===== config.mk =====
export PLATFORM = asap7
export DESIGN_NAME = uart_line_receiver
export DESIGN_NICKNAME = d
export VERILOG_FILES = /design/src/rtl/uart_line_receiver.sv
export SDC_FILE = /design/constraint.sdc
export NUM_CORES = 1
export LEC_CHECK = 0
export CORE_MARGIN = 1
export CORE_UTILIZATION = 60
export CORNER = WC
export CTS_CLUSTER_SIZE = 24
export DETAILED_ROUTE_END_ITERATION = 10
export DONT_BUFFER_PORTS = 1
export GPL_TIMING_DRIVEN = 1
export PLACE_DENSITY = 0.84
export SLEW_MARGIN = 25
export SYNTH_ARGS = -nofsm -noshare
export SYNTH_HDL_FRONTEND = slang
export SYNTH_SLANG_ARGS = --single-unit

===== constraint.sdc =====
# times in ps, capacitances in fF
create_clock -name clk -period 1450 [get_ports clk]
set_input_delay 145 -clock clk [delete_from_list [all_inputs] [get_ports clk]]
set_output_delay 145 -clock clk [all_outputs]
set_load 0.5 [all_outputs]

===== src/rtl/uart_line_receiver.sv =====
// rtl/uart_line_receiver.sv - assembles received bytes into terminated lines for a byte-wise reader
module uart_line_receiver #(
    parameter int MAX_LEN = 20,
    parameter int LEN_W = 5,
    parameter logic [7:0] TERM = 8'h0A
) (
    input  logic             clk,
    input  logic             rst,
    input  logic [7:0]       rx_byte,
    input  logic             received,
    input  logic             recv_error,
    input  logic             rd_en,
    input  logic             clr_flags,
    output logic             line_ready,
    output logic [LEN_W-1:0] line_len,
    output logic [7:0]       rd_data,
    output logic             overflow,
    output logic             overrun,
    output logic [7:0]       err_count
);

    localparam logic [1:0] S_COLLECT = 2'd0;
    localparam logic [1:0] S_DISCARD = 2'd1;
    localparam logic [1:0] S_READY   = 2'd2;

    localparam logic [LEN_W-1:0] MAX_LEN_C = LEN_W'(MAX_LEN);

    logic [1:0]       state;
    logic [LEN_W-1:0] count;
    logic [LEN_W-1:0] rd_ptr;
    logic [7:0]       buffer [MAX_LEN];

    logic byte_ev;
    logic is_term;
    logic store_byte;
    logic overflow_set;
    logic overrun_set;
    logic last_pop;

    assign byte_ev      = received && !recv_error;
    assign is_term      = (rx_byte == TERM);
    assign store_byte   = (state == S_COLLECT) && byte_ev && !is_term && (count < MAX_LEN_C);
    assign overflow_set = (state == S_COLLECT) && byte_ev && !is_term && (count == MAX_LEN_C);
    assign overrun_set  = (state == S_READY) && byte_ev;
    assign last_pop     = rd_en && (rd_ptr == line_len - LEN_W'(1));

    assign rd_data = buffer[rd_ptr];

    // Buffer contents are don't-care after reset, so it sits outside the reset domain
    always_ff @(posedge clk) begin
        if (store_byte) begin
            buffer[count] <= rx_byte;
        end
    end

    always_ff @(posedge clk or posedge rst) begin
        if (rst) begin
            state      <= S_COLLECT;
            count      <= '0;
            rd_ptr     <= '0;
            line_len   <= '0;
            line_ready <= 1'b0;
        end else begin
            case (state)
                S_COLLECT: begin
                    if (recv_error) begin
                        count <= '0;
                        state <= S_DISCARD;
                    end else if (received) begin
                        if (is_term) begin
                            if (count != '0) begin
                                line_len   <= count;
                                line_ready <= 1'b1;
                                rd_ptr     <= '0;
                                state      <= S_READY;
                            end
                        end else if (count < MAX_LEN_C) begin
                            count <= count + LEN_W'(1);
                        end else begin
                            state <= S_DISCARD;
                        end
                    end
                end
                S_DISCARD: begin
                    if (byte_ev && is_term) begin
                        count <= '0;
                        state <= S_COLLECT;
                    end
                end
                S_READY: begin
                    if (last_pop) begin
                        line_ready <= 1'b0;
                        line_len   <= '0;
                        rd_ptr     <= '0;
                        count      <= '0;
                        state      <= S_COLLECT;
                    end else if (rd_en) begin
                        rd_ptr <= rd_ptr + LEN_W'(1);
                    end
                end
                default: state <= S_COLLECT;
            endcase
        end
    end

    // A setting event in the same cycle as clr_flags takes priority
    always_ff @(posedge clk or posedge rst) begin
        if (rst) begin
            overflow  <= 1'b0;
            overrun   <= 1'b0;
            err_count <= 8'd0;
        end else begin
            if (overflow_set) begin
                overflow <= 1'b1;
            end else if (clr_flags) begin
                overflow <= 1'b0;
            end
            if (overrun_set) begin
                overrun <= 1'b1;
            end else if (clr_flags) begin
                overrun <= 1'b0;
            end
            if (recv_error) begin
                if (clr_flags) begin
                    err_count <= 8'd1;
                end else if (err_count != 8'hFF) begin
                    err_count <= err_count + 8'd1;
                end
            end else if (clr_flags) begin
                err_count <= 8'd0;
            end
        end
    end

endmodule


Word level (Yosys, flattened, before mapping)
Memories as Yosys holds them, arrays and structs flattened.
Index checks and enable logic that the tools add are counted.
{"block": "totals", "ram_bits": 160, "elab_cells": 97, "output_inout_bits": 24, "mem_count": 1, "regBits": 28, "inputBits": 14}
{"name": "buffer", "words": 20, "word_bits": 8, "read_ports": 1, "rd_clocked_by_memory_dff": 0, "write_ports": 1, "line_no": "31", "text": "logic [7:0] buffer [MAX_LEN];"}
{"block": "op_classes", "reduce_logical": 23, "n_lt_le_gt_ge": 1, "eq_ne": 18, "addsub": 4, "n_mux": 42}
{"cell": "$mux W5", "n": 16}
{"cell": "$mux W8", "n": 4}
{"cell": "$pmux W5 S2", "n": 2}
{"cell": "$reduce_and A6 Y1", "n": 3}
{"cell": "$pmux W5 S3", "n": 1}
{"cell": "$mux W2", "n": 7}
{"cell": "$add A5 B1 Y5 const B", "n": 2}
{"cell": "$mux W1", "n": 10}
{"cell": "$ne A2 B2 Y1 const B", "n": 5}
{"cell": "$reduce_bool A2 Y1", "n": 5}
{"cell": "$ne A3 B3 Y1 const B", "n": 3}
{"cell": "$add A8 B1 Y8 const B", "n": 1}
{"cell": "$eq A8 B4 Y1 const B", "n": 1}
{"cell": "$logic_and A1 B1 Y1", "n": 8}
{"cell": "$ne A8 B8 Y1 const B", "n": 1}
{"cell": "$pmux W2 S3", "n": 1}
{"cell": "$eq A5 B5 Y1", "n": 1}
{"cell": "$eq A5 B5 Y1 const B", "n": 1}
{"cell": "$lt A5 B5 Y1 const B", "n": 1}
{"cell": "$reduce_and A5 Y1", "n": 1}
{"cell": "$reduce_bool A5 Y1", "n": 1}
{"cell": "$sub A5 B1 Y5 const B", "n": 1}
{"cell": "$ne A4 B3 Y1 const B", "n": 1}
{"cell": "$ne A4 B4 Y1 const B", "n": 1}
{"cell": "9 further kinds", "n": 10}

Logic depth before layout (Yosys ltp)
Gate-level depths: netlist (run 1).
{"block": "depth", "ltp_word": 7, "mapped_depth": 10, "mapped_depth_nobuf": 6}

Worst setup path before layout (run 1)
OpenSTA, ideal clock, no wires.
{"block": "synth_timing", "path_kind": "register -> output", "start": "register rd_ptr[1]", "end": "output rd_data[5]", "path_slack_ps": 895.0, "required_ps": 1305.0, "stages_incl_launch_ff": 8, "arrival_time_ps": 410.0, "n_path_buf": 3, "cell_sequence": "DFFASRHQNx1 BUFx2 BUFx2 BUFx2 NAND2x1 OA211x2 AO21x1 AO21x1"}
{"block": "synth_between", "elab_chain_len": 1}
{"item": "start, declared", "line_no": "30", "text": "logic [LEN_W-1:0] rd_ptr;"}
{"item": "start signal, assigned", "line_no": "98", "text": "rd_ptr <= rd_ptr + LEN_W'(1);"}
{"item": "$mem_v2 Z20 W8"}
{"item": "end, declared", "line_no": "16", "text": "output logic [7:0] rd_data,"}
No other way between the ends.

Worst setup path after layout (run 1)
Same ends and word-level chain as after synthesis.

==> results of run 1 <==
## synth_stat cells, drive strengths merged
master     instances
DFFHQN           160
AO21             127
OAI21             13
AND4              12
OR4                7
NOR3               2
OR3               44
NAND2            150
OA21              78
TIEHI              1
AOI21              4
XNOR2              4
OR5                3
OA211             77
BUF              104
INV              116
AO32               1
OAI22             12
AND2              10
AND3              36
OR2               14
XOR2               4
NOR2             101
DFFASRHQN         28
AND5               1
## cell type report
type                            count  area share, %
Multi-Input combinational cell    700           46.9
Timing Repair Buffer               33           2.66
Tap cell                          112           2.28
Clock inverter                     11          0.844
Clock buffer                       20           2.88
Tie cell                           28          0.854
Sequential cell                   188           40.0
Inverter                          116           3.59
## cell families after synthesis
logic type	after synthesis	share of synthesized area [%]
AO/OA/AOI/OAI	312	22.9
XOR/XNOR	8	0.913
buffers and inverters	220	11.3
flip-flops	188	40.8
other	1	0.0311
AND/OR/NAND/NOR	380	24.1
## timing repair
item	4_1_cts	5_1_grt
setup buffers	0	0
hold endpoints to repair	2	1
gates resized for setup	0	0
hold buffers	1	1
## power by group through the flow
stage	sequential, mW	combinational, mW	clock [mW]
after global placement	0.165	0.0943	0
final	0.161	0.0990	0.0955
after global routing	0.162	0.104	0.0993
after CTS	0.161	0.0959	0.0957
after floorplan	0.160	0.0940	0
after detailed placement	0.165	0.0952	0
## layout by cell type (no fill, tap or decap), drive strengths merged, types with 7 or more instances in the layout
cell       Yosys  routed
DFFHQN       160     160
NAND2        150     150
AO21         127     127
INV          116     126
NOR2         101     101
OA21          78      78
OA211         77      77
BUF          104      53
OR3           44      44
AND3          36      36
DFFASRHQN     28      28
TIEHI          1      28
OR2           14      14
OAI21         13      13
AND4          12      12
OAI22         12      12
AND2          10      10
OR4            7       7
## sequential cells by signal, summed over array words and instances (netlist names)
| register | count |
|---|---|
| buffer | 160 |
| count | 5 |
| err_count | 8 |
| line_len | 5 |
| line_ready | 1 |
| overflow | 1 |
| overrun | 1 |
| rd_ptr | 5 |
| state | 2 |
## routing by layer
metal | GRT usage, % | wire, um | up-vias
M5 | 1.82 | 31 | 0
M7 | 0 | 0 | -
M1 | - | - | 3573
M4 | 3.02 | 358 | 46
M2 | 26.2 | 986 | 5149
M3 | 21.1 | 1280 | 629
M6 | 0 | 0 | 0
## worst max-delay path, cell delays in order (launching register included)
cell and delay [ps]:
DFFASRHQNx1 120, BUFx4f 54, BUFx5 58, BUFx16f 50, BUFx16f 42, NAND2x1 18
OA211x2 55, OR3x1 48, AND3x1 27, OA21x2 40, AO21x1 37
## through the flow
stage          util [%]  std cells  cell area [um^2]  setup WS, ps  hold WS, ps
2_1_floorplan         -       1136               142           895         78.8
3_3_place_gp       58.5       1151               135           713         82.8
3_5_place_dp       59.0       1161               136           706         84.2
4_1_cts            61.4       1193               141           570        0.252
5_1_grt            62.3       1208               143           593         19.2
6_report           62.3       1208               143           601         25.4
## path summary, 6_finish.rpt
check	from	to	slack [ps]	cells after the start
setup / recovery	rd_ptr[1]	rd_data[5]	601	10
hold / removal	clr_flags	err_count[1]	25	2
setup reg to reg	rd_ptr[1]	line_len[0]	843	7
hold reg to reg	overrun	overrun	84	1
max in group asynchronous	rst	rd_ptr[3]	1362	1
min in group asynchronous	rst	err_count[1]	34	1
==> reports/metrics.cfg, run 1 <==
[power_and_ir_drop]
switching_share_pct = 29.8
p_leak_nw = 1670
finalPower_mw = 0.355
power_per_cell_area_nw_per_um2 = 2480
p_sw_mw = 0.106
p_seq_share_pct = 45.2
power_frac_clock_pct = 26.9
comb_power_share_pct = 27.9
ir_drop_v = 0.00126
intPower_mw = 0.248

[synth]
netlist_area_um2 = 140
ys_seq_area_share_pct = 40.8
yosysTopAreaCell = DFFHQNx1
syn_inst = 1109
yosys_warnings = 1
ys_ff_latch = 188
synth_top_area_share_pct = 33.2
syn_avg_cell_area_um2 = 0.127
yosysUniqueCellTypes = 33
synth.area.top_cells = DFFHQNx1, NAND2x1, DFFASRHQNx1, AO21x1, OA211x2

[final_layout]
fillCellCount = 1141
area_growth_pct = 2.05
drive_above_1_share_pct = 25.0
multi_input_area_um2 = 67.3
nets = 1098
area.sequential_um2 = 57.3
n_antenna_cell = 0

[routing]
wl_per_cell_um = 2.20
routed_wirelength_um = 2660
antenna_left = 0
vias = 9397
drtIter0Drc = 190
drt-vias-per-instance = 7.78
drcViolationCount = 0
dr.pass1.iters = 4

[critical_path]
cp_max_fo = 37
path_class = reg2out
arrival_ps = 704
cp.required_ps = 1305
worstSetupStartpointType = register
end_kind = output port

[sta]
grt_setup_unrepaired = no
setup_viol = 0
fin_skew_ps = 10.9
setup_tns_ps = 0
min_period_ps = 849
relSlewSlack_pct = 28.0
finalCritPeriodShare_pct = 58.5
drv_slew = 0
worstMarginPinSlew_ps = 231
hold_viol = 0
max_freq_ghz = 1.18

[placement]
gp_congestion = 0.565
io_buffers = 0
hpwl_um = 1750

[status]
status = complete, no violations

[worst_hold_path]
hold_path.class = in2reg

[cts]
cts.path.max_buffers = 2
tritoncts = done
root_buffer = BUFx4
ctsHtreeMaxLevel = 4
numCtsBuffers = 17
clkSlewWorstSetupHoldPaths_ps = 30
insertion_delay_ps = 129
cts.sinks = 188

[floorplanning]
dieHeight_um = 17.3
die_x_um = 17.3
die_area_um2 = 299
core-area_um2 = 230
ioPinCount = 38
row_count = 56
start_util_pct = 61.0

[job]
drv_cap = 0

[global_routing]
grt_pass1_vias = 8149
gr-total-overflow = 0
grt_usage_pct = 10.7
grt_max_degree = 86
grt_pass1_wl_um = 4130

Power figures use the tool's default switching activity.
==> run 2, diff against run 1 <==
--- a/config.mk
+++ b/config.mk
@@ -6,7 +6,7 @@
 export NUM_CORES = 1
 export LEC_CHECK = 0
 export CORE_MARGIN = 1
-export CORE_UTILIZATION = 60
+export CORE_UTILIZATION = 57
 export CORNER = WC
 export CTS_CLUSTER_SIZE = 24
 export DETAILED_ROUTE_END_ITERATION = 10
==> constraint.sdc (replaced) <==
# times in ps, capacitances in fF
create_clock -name clk -period 690 [get_ports clk]
set_input_delay 69 -clock clk [delete_from_list [all_inputs] [get_ports clk]]
set_output_delay 69 -clock clk [all_outputs]
set_load 0.5 [all_outputs]
==> reports/metrics.cfg, run 2 (synthesized netlist as in run 1, its figures left out) <==
[cts]
numCtsBuffers = 17  ; unchanged
root_buffer = BUFx4
ctsHtreeMaxLevel = 4  ; unchanged
insertion_delay_ps = 129  ; about the same
clkSlewWorstSetupHoldPaths_ps = 29  ; about the same
tritoncts = done
cts.sinks = 188  ; unchanged
cts.path.max_buffers = 2  ; unchanged

[power_and_ir_drop]
switching_share_pct = 29.9  ; +0.13 points
ir_drop_v = 0.00360  ; +190%
p_leak_nw = 1730  ; +3.9%
p_seq_share_pct = 42.4  ; -2.8 points
power_frac_clock_pct = 30.6  ; +3.7 points
comb_power_share_pct = 27.0  ; -0.9 points
intPower_mw = 0.553  ; +120%
power_per_cell_area_nw_per_um2 = 5350  ; +120%
p_sw_mw = 0.237  ; +120%

[global_routing]
grt_usage_pct = 10.3  ; -0.38 points
gr-total-overflow = 0  ; unchanged
grt_pass1_wl_um = 4210  ; +2.0%
grt-busiest-layer = M2
grt_pass1_vias = 8265  ; +1.4%
m3_usage_pct = 20.9  ; -0.15 points
use_m2_pct = 24.5  ; -1.8 points
grt_max_degree = 99  ; +15%
m4_usage_pct = 2.90  ; -0.12 points

[job]
drv_cap = 0  ; unchanged

[floorplanning]
row_count = 57  ; +1.8%
core-area_um2 = 241  ; +4.7%
die_area_um2 = 313  ; +4.6%
start_util_pct = 58.3  ; -2.7 points
ioPinCount = 38  ; unchanged
dieHeight_um = 17.7  ; +2.3%
die_x_um = 17.7  ; +2.3%

[sta]
min_period_ps = 673
hold_viol = 0  ; unchanged
hold_ws_ps = 9.07  ; -16.3 ps
grt_setup_unrepaired = no
setup_tns_ps = 0  ; unchanged
drv_slew = 0  ; unchanged
fin_skew_ps = 8.87  ; -2.05 ps
worstMarginPinSlew_ps = 215  ; -15.1 ps
relSlewSlack_pct = 32.7  ; +4.7 points
finalCritPeriodShare_pct = 97.5
max_freq_ghz = 1.49
setup_viol = 0  ; unchanged

[final_layout]
top_regs = buffer: 160 flops, err_count: 8 flops
final_cell_mix = DFFHQNx1, NAND2x1, INVx1
area_growth_pct = 5.35
n_antenna_cell = 0  ; unchanged
regMostFlops = buffer
nets = 1122  ; +2.2%
drive_above_1_share_pct = 26.7  ; +1.7 points
layout_commonest_cell = DFFHQNx1
largest_register_ff_count = 160  ; unchanged
fin_area_um2 = 148  ; +3.2%

[worst_hold_path]
hold_path.class = in2async

[routing]
routed_wirelength_um = 2700  ; +1.8%
wl_per_cell_um = 2.19  ; -0.45%
antenna_left = 0  ; unchanged
vias = 9315  ; -0.87%
drcViolationCount = 0  ; unchanged
drt-vias-per-instance = 7.54  ; -3.0%
dr.pass1.iters = 4  ; unchanged
drtIter0Drc = 327  ; +72%

[placement]
hpwl_um = 1660  ; -5.1%
placed_area_um2 = 136  ; +0.11%
gp_congestion = 0.564  ; -0.18%
io_buffers = 0  ; unchanged

[critical_path]
cp_num_buf_inv = 1  ; -3
cp.required_ps = 621  ; -684 ps
worstSetupStartpointType = register
end_kind = output port
cp_max_fo = 98  ; +160%
cp_slowest_cell = DFFASRHQNx1
path_cells = BUFx12f > NAND2x1 > OA211x2 > OR3x1 > AND3x1 > OA21x2 > AO21x1
arrival_ps = 604  ; -100 ps
cp_top_family = compound AO/OA/AOI/OAI gates
path_class = reg2out
worst_path_largest_cell_delay_ps = 129  ; +9 ps

[status]
status = complete, no violations

==> run 2: changes by cell type in the layout (fill, tap and decap cells not counted), moves of 3 or more <==
cell,previous run,this run
BUFx10,17,21
BUFx2,6,28
BUFx4f,15,12
BUFx6f,2,6
CKINVDCx5p33,1,4
CKINVDCx6p67,0,3
INVx3,5,1
==> run 2: power groups by stage <==
stage	combinational (mW)	sequential, mW	clock, mW
global placement	0.200	0.343	0
global route	0.223	0.338	0.249
floorplan	0.196	0.335	0
CTS	0.209	0.335	0.243
finish	0.214	0.336	0.242
detailed placement	0.202	0.343	0
==> run 2: routing by layer <==
metal / wire, um / vias up
M6: 1 / 0
M7: 0 / -
M4: 318 / 60
M5: 40 / 4
M2: 982 / 5006
M1: - / 3622
M3: 1360 / 623
==> run 2: area by class of cell <==
| type | instances | area [um^2] |
|---|---|---|
| Fill cell | 1133 | 93.0 |
| Tap cell | 114 | 3.32 |
| Multi-Input combinational cell | 700 | 67.3 |
| Inverter | 116 | 5.15 |
| Clock buffer | 23 | 5.29 |
| Clock inverter | 9 | 2.76 |
| Tie cell | 28 | 1.22 |
| Sequential cell | 188 | 57.3 |
| Timing Repair Buffer | 57 | 5.69 |
==> run 2: worst min-delay path: stages <==
cell	delay (ps)
BUFx2	24
INVx2	9
BUFx2	89
==> run 2: repair_timing <==
action	CTS	global route
pin swaps	0	0
hold buffers	19	1
hold endpoints to repair	205	1
endpoints found under the setup margin	2	8
cloned	0	0
setup buffers	0	0
gates resized for setup	1	5
==> run 2: stage by stage <==
stage	util, %	setup WS, ps	cells	power (mW)
2_1_floorplan	-	210	1136	0.531
3_3_place_gp	56.1	139	1157	0.543
3_5_place_dp	56.5	139	1165	0.546
4_1_cts	60.4	10.2	1216	0.788
5_1_grt	61.4	7.72	1235	0.811
6_report	61.4	17.0	1235	0.792
==> run 2: worst paths after layout <==
| path | start | to | slack [ps] | cells after the start |
|---|---|---|---|---|
| worst max-delay path | rd_ptr[1] | rd_data[2] | 17 | 7 |
| worst min-delay path | rst | err_count[1] | 9 | 3 |
| worst max register to register | count[2] | buffer[14][3] | 121 | 8 |
| worst min register to register | line_ready | line_ready | 85 | 1 |
| max in group asynchronous | rst | rd_ptr[0] | 623 | 3 |
| min in group clk | rx_byte[1] | state[0] | 13 | 4 |
==> run 3, diff against run 2 <==
--- a/config.mk
+++ b/config.mk
@@ -5,12 +5,12 @@
 export SDC_FILE = /design/constraint.sdc
 export NUM_CORES = 1
 export LEC_CHECK = 0
+export BUFFER_PORTS_ARGS = -buffer_cell BUFx2_ASAP7_75t_R
 export CORE_MARGIN = 1
-export CORE_UTILIZATION = 57
+export CORE_UTILIZATION = 56
 export CORNER = WC
 export CTS_CLUSTER_SIZE = 24
 export DETAILED_ROUTE_END_ITERATION = 10
-export DONT_BUFFER_PORTS = 1
 export GPL_TIMING_DRIVEN = 1
 export PLACE_DENSITY = 0.84
 export SLEW_MARGIN = 25
==> reports/metrics.cfg, run 3 (synthesized netlist as in run 1, its figures left out) <==
[global_routing]
grt_usage_pct = 10.0  ; -0.28 points
grt_pass1_vias = 8387  ; +1.5%
grt_pass1_wl_um = 4170  ; -0.95%
gr-total-overflow = 0  ; unchanged
grt_max_degree = 66  ; -33%

[critical_path]
timing.rr.start = count[3]
r2r_cells = 6  ; -2
path_class = reg2out
end_kind = output port
cp.required_ps = 621  ; about the same
r2r_end = rd_ptr[4]
worstSetupStartpointType = register
cp_max_fo = 65  ; -34%
rrSetupSlack_ps = 119  ; -2 ps
cp-startpoint = rd_ptr[1]
arrival_ps = 620  ; +16 ps

[cts]
post-cts-setup-buffer-count = 0  ; unchanged
tritoncts = done
ctsHtreeMaxLevel = 4  ; unchanged
insertion_delay_ps = 128  ; about the same
clkSlewWorstSetupHoldPaths_ps = 26  ; -4 ps
numCtsBuffers = 17  ; unchanged
root_buffer = BUFx4
cts.sinks = 188  ; unchanged
cts.path.max_buffers = 2  ; unchanged

[final_layout]
layout_commonest_cell = DFFHQNx1
nets = 1137  ; +1.3%
regMostFlops = buffer
largest_register_ff_count = 160  ; unchanged
fillCellCount = 1180  ; +4.1%
final_cell_mix = DFFHQNx1, NAND2x1, INVx1
n_antenna_cell = 0  ; unchanged
area_growth_pct = 4.33
drive_above_1_share_pct = 27.7  ; +1.1 points
fin_cells = 1252  ; +1.4%
top_regs = buffer: 160 flops, err_count: 8 flops

[worst_hold_path]
min_path_cells = 4
hold_path.class = in2reg
hp-start = received
holdPathEnd = state[1]

[sta]
min_period_ps = 689  ; +15.7 ps
worstMarginPinSlew_ps = 227  ; +11.5 ps
drv_slew = 0  ; unchanged
hold_ws_ps = 4.37  ; -4.70 ps
max_freq_ghz = 1.45  ; -2.3%
fin_skew_ps = 9.36  ; +0.491 ps
hold_viol = 0  ; unchanged
grt_setup_unrepaired = no
setup_tns_ps = 0  ; unchanged
relSlewSlack_pct = 29.1  ; -3.6 points
setup_viol = 0  ; unchanged
finalCritPeriodShare_pct = 99.8  ; +2.3 points

[power_and_ir_drop]
p_leak_nw = 1690  ; -2.6%
ir_drop_v = 0.00352  ; -2.2%
power_per_cell_area_nw_per_um2 = 5380  ; +0.59%

[routing]
routed_wirelength_um = 2640  ; -2.1%
drtIter0Drc = 255  ; -22%
vias = 9386  ; +0.76%
drt-vias-per-instance = 7.50  ; -0.61%
antenna_left = 0  ; unchanged
dr.pass1.iters = 4  ; unchanged
wl_per_cell_um = 2.11  ; -3.5%
drcViolationCount = 0  ; unchanged

[placement]
post-place-cells = 1214  ; +4.2%
hpwl_um = 1760  ; +6.1%
gp_congestion = 0.586  ; +3.9%
io_buffers = 37  ; +37

[job]
drv_cap = 0  ; unchanged

[floorplanning]
ioPinCount = 38  ; unchanged
row_count = 58  ; +1.8%
die_area_um2 = 318  ; +1.6%
start_util_pct = 56.9  ; -1.4 points
die_x_um = 17.8  ; +0.79%
dieHeight_um = 17.8  ; +0.79%
core-area_um2 = 247  ; +2.5%

[status]
status = complete, no violations

-- run 3: changes by cell type in the layout (fill, tap and decap cells not counted), moves of 2 or more --
cell	change
INVx3	+3
BUFx4f	-10
BUFx3	-6
BUFx8	+2
BUFx10	-4
BUFx2	+40
CKINVDCx5p33	-2
CKINVDCx6p67	-3
BUFx6f	-6
INVx6	+2
-- run 3: through the flow --
stage	util (%)	instance area, um^2	total power [mW]	setup WS, ps
floorplan	-	142	0.531	210
global placement	56.4	139	0.556	140
detailed placement	56.4	139	0.559	139
CTS	59.2	146	0.788	4.80
global route	59.4	147	0.809	1.79
finish	59.4	147	0.789	1.32
-- run 3: what timing repair did --
item,4_1_cts,5_1_grt
setup endpoints to repair,0,8
resized for setup,0,5
hold endpoints to repair,31,0
hold buffers,4,0
-- run 3: report_power, final --
group / leakage (nW) / internal (mW) / switching (mW)
clock: 128 / 0.139 / 0.0955
sequential: 587 / 0.302 / 0.0319
combinational: 972 / 0.117 / 0.102
-- run 3: area by class of cell --
| type | count | area, um^2 | share of cell area [%] |
|---|---|---|---|
| inverter | 116 | 5.16 | 3.52 |
| sequential | 188 | 57.3 | 39.1 |
| multi-input combinational | 700 | 67.3 | 45.9 |
| tie | 28 | 1.22 | 0.836 |
| tap | 116 | 3.38 | 2.31 |
| clock inverter | 7 | 1.09 | 0.746 |
| timing repair buffer | 72 | 5.55 | 3.79 |
| clock buffer | 25 | 5.58 | 3.81 |
-- run 3: worst max-delay path by stage --
| stage | end |
|---|---|
| 3_5_place_dp | buffer[6][7] |
| 4_1_cts | rd_data[5] |
| 3_3_place_gp | buffer[6][3] |
| 5_1_grt | rd_data[5] |
| 6_report | rd_data[3] |
| 2_1_floorplan | buffer[18][5] |
-- run 3: routing by layer --
metal / global-route usage [%] / vias to the layer above / wire (um)
M7: 0 / - / 0
M3: 20.4 / 582 / 1310
M1: - / 3652 / -
M4: 2.67 / 32 / 320
M2: 24.2 / 5118 / 985
M6: 0 / 0 / 0
M5: 1.66 / 2 / 32
-- run 3: worst max-delay path, cell delays in order, from the launching register on --
cell,delay (ps)
DFFASRHQNx1,112
BUFx8,73
OA211x2,87
OR3x1,47
AND3x1,30
OA21x2,37
AO21x1,34
BUFx2,31
